[src/rtl/vn_eject_queue.sv]
// Virtual-network ejection unit: reassembles router flits into whole messages,
// queues completed messages and hands each to one of NUM_DST local consumers.

`ifndef HEADER
`define HEADER      2'b01
`endif
`ifndef PAYLOAD
`define PAYLOAD     2'b00
`endif
`ifndef TAIL
`define TAIL        2'b10
`endif
`ifndef HEADER_TAIL
`define HEADER_TAIL 2'b11
`endif

module vn_eject_queue #(
    parameter int                       FLIT_w      = 64,
    parameter int                       MAX_FLITS   = 9,
    parameter int                       NUM_DST     = 6,
    parameter int                       DST_w       = 4,
    parameter int                       DST_LSB     = 0,
    parameter logic [NUM_DST*DST_w-1:0] DST_CODES   = 24'h54_3210,
    parameter int                       QUEUE_DEPTH = 2,
    parameter bit                       TAIL_AT_END = 1'b1,
    parameter bit                       MS_FILTER   = 1'b0,
    parameter logic [DST_w-1:0]         MS_CODE     = 4'hF
) (
    input  logic                        clk,
    input  logic                        rst,
    input  logic                        valid,
    input  logic [FLIT_w-1:0]           flit,
    input  logic [1:0]                  flit_type,
    output logic                        go,
    input  logic [NUM_DST-1:0]          avail,
    output logic [NUM_DST-1:0]          req,
    output logic [MAX_FLITS*FLIT_w-1:0] msg,
    output logic [2:0]                  err,
    output logic [31:0]                 msg_cnt
);

    localparam int MSG_W = MAX_FLITS * FLIT_w;
    localparam int FN_W  = (MAX_FLITS > 1) ? $clog2(MAX_FLITS) : 1;
    localparam int PTR_W = (QUEUE_DEPTH > 1) ? $clog2(QUEUE_DEPTH) : 1;
    localparam int CNT_W = $clog2(QUEUE_DEPTH + 1);

    localparam logic [FN_W-1:0]  LAST_IDX = FN_W'(MAX_FLITS - 1);
    localparam logic [PTR_W-1:0] PTR_LAST = PTR_W'(QUEUE_DEPTH - 1);
    localparam logic [CNT_W-1:0] DEPTH_C  = CNT_W'(QUEUE_DEPTH);

    localparam logic [1:0] FT_HDR      = `HEADER;
    localparam logic [1:0] FT_PAYLOAD  = `PAYLOAD;
    localparam logic [1:0] FT_TAIL     = `TAIL;
    localparam logic [1:0] FT_HDR_TAIL = `HEADER_TAIL;

    typedef enum logic {IDLE = 1'b0, ASM = 1'b1} state_e;

    state_e                           state_q, state_d;
    logic [FN_W-1:0]                  fn_q, fn_d;
    logic [MAX_FLITS-1:0][FLIT_w-1:0] asm_q, asm_d;
    logic                             ms_drop_q, ms_drop_d;
    logic [PTR_W-1:0]                 head_q, head_d, tail_q, tail_d;
    logic [CNT_W-1:0]                 count_q, count_d;
    logic [2:0]                       err_q, err_d;
    logic [31:0]                      msg_cnt_q, msg_cnt_d;
    logic [MSG_W-1:0]                 queue_q [QUEUE_DEPTH];

    logic             take, live, hdr_ms;
    logic             push, pop, xfer, drop_head, nonempty;
    logic [MSG_W-1:0] push_msg, head_msg;
    logic [FN_W-1:0]  tail_idx;
    logic [2:0]       flit_err;
    logic [NUM_DST-1:0] match;

    function automatic logic [PTR_W-1:0] ptr_next(input logic [PTR_W-1:0] p);
        return (p == PTR_LAST) ? '0 : p + 1'b1;
    endfunction

    // go depends only on registered occupancy, never on avail or valid.
    assign go     = ~rst & (count_q < DEPTH_C);
    assign take   = valid & go;
    assign live   = take & ~ms_drop_q;
    assign hdr_ms = MS_FILTER && (flit[DST_LSB +: DST_w] == MS_CODE);

    // Next-state logic for the assembly FSM and the Message-System drop latch.
    always_comb begin
        // NOTE: every comb output gets a default first so no latch is inferred.
        state_d   = state_q;
        ms_drop_d = ms_drop_q;
        if (take && ms_drop_q) begin
            if (flit_type == FT_TAIL || flit_type == FT_HDR_TAIL) ms_drop_d = 1'b0;
        end else if (live) begin
            case (flit_type)
                FT_HDR: begin
                    state_d   = hdr_ms ? IDLE : ASM;
                    ms_drop_d = hdr_ms;
                end
                FT_HDR_TAIL, FT_TAIL: state_d = IDLE;
                default: ;
            endcase
        end
    end

    // Assembly datapath: buffer writes, completed-message push and flit errors.
    always_comb begin
        fn_d     = fn_q;
        asm_d    = asm_q;
        push     = 1'b0;
        push_msg = '0;
        tail_idx = fn_q;
        flit_err = '0;
        if (valid && !go) flit_err[2] = 1'b1;
        if (live) begin
            case (flit_type)
                FT_HDR, FT_HDR_TAIL: begin
                    if (state_q == ASM) flit_err[0] = 1'b1;
                    if (!hdr_ms) begin
                        if (flit_type == FT_HDR) begin
                            asm_d    = '0;
                            asm_d[0] = flit;
                            fn_d     = FN_W'(1);
                        end else begin
                            push     = 1'b1;
                            push_msg = MSG_W'(flit);
                        end
                    end
                end
                FT_PAYLOAD: begin
                    if (state_q == IDLE)       flit_err[0] = 1'b1;
                    else if (fn_q == LAST_IDX) flit_err[1] = 1'b1;
                    else begin
                        asm_d[fn_q] = flit;
                        fn_d        = fn_q + 1'b1;
                    end
                end
                default: begin
                    if (state_q == IDLE) flit_err[0] = 1'b1;
                    else begin
                        // A tail that is the 2nd flit always lands in word 1.
                        if (TAIL_AT_END) tail_idx = (fn_q == FN_W'(1)) ? FN_W'(1) : LAST_IDX;
                        asm_d[tail_idx] = flit;
                        push            = 1'b1;
                        push_msg        = asm_d;
                    end
                end
            endcase
        end
    end

    // Delivery: decode the head destination, drive req/msg, pop on transfer.
    always_comb begin
        head_msg = queue_q[head_q];
        for (int i = 0; i < NUM_DST; i++) begin
            match[i] = (head_msg[DST_LSB +: DST_w] == DST_CODES[i*DST_w +: DST_w]);
        end
        nonempty  = (count_q != '0);
        req       = nonempty ? match : '0;
        msg       = nonempty ? head_msg : '0;
        xfer      = |(req & avail);
        drop_head = nonempty & ~(|match);
        pop       = xfer | drop_head;
    end

    always_comb begin
        head_d  = pop  ? ptr_next(head_q) : head_q;
        tail_d  = push ? ptr_next(tail_q) : tail_q;
        count_d = count_q;
        if (push && !pop)      count_d = count_q + 1'b1;
        else if (!push && pop) count_d = count_q - 1'b1;
        err_d     = err_q | flit_err | {drop_head, 2'b00};
        msg_cnt_d = msg_cnt_q + (xfer ? 32'd1 : 32'd0);
    end

    // NOTE: sequential state uses non-blocking assignments only.
    always_ff @(posedge clk or posedge rst) begin
        if (rst) begin
            state_q   <= IDLE;
            fn_q      <= '0;
            asm_q     <= '0;
            ms_drop_q <= 1'b0;
            head_q    <= '0;
            tail_q    <= '0;
            count_q   <= '0;
            err_q     <= '0;
            msg_cnt_q <= '0;
        end else begin
            state_q   <= state_d;
            fn_q      <= fn_d;
            asm_q     <= asm_d;
            ms_drop_q <= ms_drop_d;
            head_q    <= head_d;
            tail_q    <= tail_d;
            count_q   <= count_d;
            err_q     <= err_d;
            msg_cnt_q <= msg_cnt_d;
        end
    end

    // NOTE: the message store has no reset; entries are only visible via msg
    // while count_q is non-zero, and reset clears count_q.
    always_ff @(posedge clk) begin
        if (push) queue_q[tail_q] <= push_msg;
    end

    assign err     = err_q;
    assign msg_cnt = msg_cnt_q;

endmodule

[config.mk]
export PLATFORM = asap7
export DESIGN_NAME = vn_eject_queue
export DESIGN_NICKNAME = d
export VERILOG_FILES = /design/src/rtl/vn_eject_queue.sv
export SDC_FILE = /design/constraint.sdc
export NUM_CORES = 2
export LEC_CHECK = 0
export BUFFER_PORTS_ARGS = -buffer_cell BUFx2_ASAP7_75t_R
export CORE_MARGIN = 0.75
export CORE_UTILIZATION = 40
export CORNER = TC
export CTS_CLUSTER_DIAMETER = 5
export DETAILED_ROUTE_END_ITERATION = 16
export PLACE_DENSITY_LB_ADDON = 0.15
export SETUP_SLACK_MARGIN = 30.0
export SYNTH_ARGS = -nofsm -noshare
export SYNTH_HDL_FRONTEND = slang
export SYNTH_SLANG_ARGS = --single-unit
[constraint.sdc]
# times in ps, capacitances in fF
create_clock -name clk -period 1557 [get_ports clk]
set_input_delay 311.4 -clock clk [delete_from_list [all_inputs] [get_ports clk]]
set_output_delay 311.4 -clock clk [all_outputs]
set_load 3 [all_outputs]
==> impl_metrics.ini <==
[layout]
final_nets = 9344
insertedDiodeCount = 0
area_growth_pct = 18.2
drive_above_1_share_pct = 29.5

[setup_path]
startpoint_type = flip-flop
critPathKind = flip-flop to output port
cp-end-kind = output port
cp_slowest_stage_delay_ps = 108
required_ps = 1246
crit_buf_inv = 5
cp.arrival_ps = 676
slowest_stage = BUFx3
crit_chain = BUFx6f > BUFx3 > BUFx10 > BUFx24 > NAND2x1 > OA211x2 > BUFx2
crit_family = buffers and inverters
worstPathMaxFanout = 91

[grt]
grt_pass1_wl_mm = 50.7
grt_overflow = 0
grt_max_degree = 163
gr-usage-all-layers_pct = 13.7
grt_pass1_vias = 73333

[timing]
timing.fmax_ghz = 1.01
fin_crit_sh_pct = 63.4
tns_ps = 0
setup_slack_ps = 569
slew_headroom_pct = -1.06
layout_min_cycle_time_ps = 988
hold_viol = 0
finalSetupViolations = 0
fin_skew_ps = 14.8
slew_viol_final = 9
worst_pin_slew_ps = 323
rsz0062_at_grt = no

[yosys]
yosys_register_bits = 1772
syn_inst = 8394
syn_avg_cell_area_sq_um = 0.141
ys.flop_type = DFFHQNx1
postSynth.asyncResetShare_pct = 35.0
yosysUniqueCellTypes = 38
ys.warnings.count = 1
synth_area_sq_mm = 0.00118
yosysSeqAreaShare_pct = 48.4

[pwr]
irDropWorstVdd_v = 0.00284
p_per_area_mw_per_mm2 = 6130
p_leak_nw = 1230

[floorplanning]
initial_core_util_pct = 40.2
rows = 200
die_x_um = 55.8
fp.coreArea_sq_mm = 0.00293
chipHeight_um = 55.8
ios = 693
die_area_sq_mm = 0.00311

[route]
avgRoutedWirePerCell_um = 3.64
drc_errors = 0
firstDrtPassIters = 4
via_per_inst = 8.60
routed_wl_mm = 36.8
drt_iter0_markers = 2141
ant_nets = 0
num_vias = 87004

[clock_network]
insertion_delay_ps = 131
htree_num_levels = 5
clk_pin_slew_ps = 11
cts_resized = 0
clock-sinks = 1772
clockBufferDepth = 4
ctsHoldBuffers = 0
cts-buffers-inserted = 292
ctsRootBufferMaster = BUFx16f
cts_tree = done
cts_setup_buffers = 0

[placement]
gp_congestion = 0.554
port_buffers = 692
dp_hpwl_mm = 20.7
pre_cts_ws_ps = 656

[flow_run]
drv_cap = 0

[worst_hold_path]
hp-class = flip-flop to flip-flop

[outcome]
status = finished, violations left
violations = max-slew violations
power breakdown:
group	leakage (nW)	internal [mW]	switching [mW]
clock network	266	2.27	0.804
logic	605	1.21	1.37
registers	357	2.36	0.532
total	1230	5.85	2.71
state kept, by name, summed over array words and instances, names as in the netlist:
| signal | count |
|---|---|
| queue_q | 1152 |
| state_q | 1 |
| msg_cnt | 32 |
| count_q | 2 |
| asm_q | 576 |
| err | 3 |
| fn_q | 4 |
| head_q | 1 |
| tail_q | 1 |
cell type report:
| type | instances | area [sq um] |
|---|---|---|
| clock buffer | 438 | 155 |
| clock inverter | 104 | 17.4 |
| fill | 14193 | 1540 |
| inverter | 687 | 30.2 |
| multi-input combinational | 5101 | 512 |
| sequential | 1772 | 571 |
| tap | 602 | 17.6 |
| tie | 620 | 27.1 |
| timing repair buffer | 795 | 64.2 |
path summary, 6_finish.rpt:
check | startpoint | end | slack, ps | cells after the start
setup / recovery | head_q | msg[191] | 569 | 7
hold / removal | queue_q[1][397] | queue_q[1][397] | 51 | 1
setup reg to reg | fn_q[1] | asm_q[376] | 880 | 9
hold reg to reg | queue_q[1][397] | queue_q[1][397] | 51 | 1
max in group asynchronous | rst | asm_q[354] | 924 | 6
min in group asynchronous | rst | asm_q[31] | 194 | 2
cells in the final DEF (no fill, tap or decap), drive strengths merged:
cell / count
BUF: 1233
OA211: 1152
DFFHQN: 1152
NAND2: 1101
OR3: 784
OAI21: 775
INV: 766
DFFASRHQN: 620
TIEHI: 620
AO21: 500
AND2: 267
NOR2: 259
AOI21: 132
XNOR2: 34
CKINVDC: 25
OR4: 24
AO32: 21
AND3: 14
OR5: 12
OR2: 8
OA21: 4
NAND3: 3
AO22: 3
AOI22: 2
AO211: 2
AND4: 2
AOI221: 1
XOR2: 1
cell usage after synthesis (4+ instances only):
library cell	count	area share [%]
INVx1	686	2.5
AOI21x1	132	1.3
OAI21x1	775	7.7
OR4x1	24	0.21
OR5x2	4	0.045
BUFx2	751	4.6
OA211x2	1152	11
OR3x1	784	5.8
OA21x2	4	0.035
AND3x1	13	0.096
DFFASRHQNx1	620	20
NAND2x1	1098	8.1
BUFx12f	21	0.47
AO32x1	21	0.21
NOR2x1	259	1.9
BUFx4f	6	0.059
BUFx3	36	0.27
XNOR2x2	27	0.37
AND2x2	266	2.0
OR2x2	8	0.059
AO21x1	500	3.7
XNOR2x1	7	0.10
OR5x1	8	0.079
DFFHQNx1	1152	28
BUFx6f	19	0.23
kinds of logic (layout without fill, tap and decap cells):
family,Yosys count,after routing,share of synthesized area (%)
AOI/OAI and AO/OA,2592,2592,24.4
and+or+nand+nor,2474,2474,18.5
DFF,1772,1772,48.4
buffers and inverters,1520,2024,8.22
xor gates and xnor gates,35,35,0.485
other,1,620,0.00371
worst reg2reg max path: cells and delay by family (launching register included):
family	cells	stage delay, ps
flip-flops	1	93
buffers and inverters	2	217
AND/OR/NAND/NOR	6	309
AO/OA/AOI/OAI	1	32
metrics by stage:
stage	area (sq um)	cells	total power [mW]	hold WS, ps	util, %
after floorplan	1210	9013	4.85	50.2	-
after global placement	1220	9572	5.48	51.1	41.6
after detailed placement	1220	9572	5.51	51.6	41.6
after CTS	1390	10114	8.56	51.8	47.5
after global routing	1390	10119	8.78	52.4	47.6
final	1390	10119	8.56	51.2	47.6
routing by layer:
| metal | global-route usage (%) | vias up | wire [um] |
|---|---|---|---|
| M7 | 0 | - | 0 |
| M6 | 0 | 0 | 14 |
| M5 | 2.54 | 4 | 1120 |
| M4 | 4.15 | 901 | 4630 |
| M3 | 27.0 | 6016 | 17300 |
| M2 | 33.4 | 50374 | 13800 |
| M1 | - | 29709 | - |
Power figures use the tool's default switching activity.
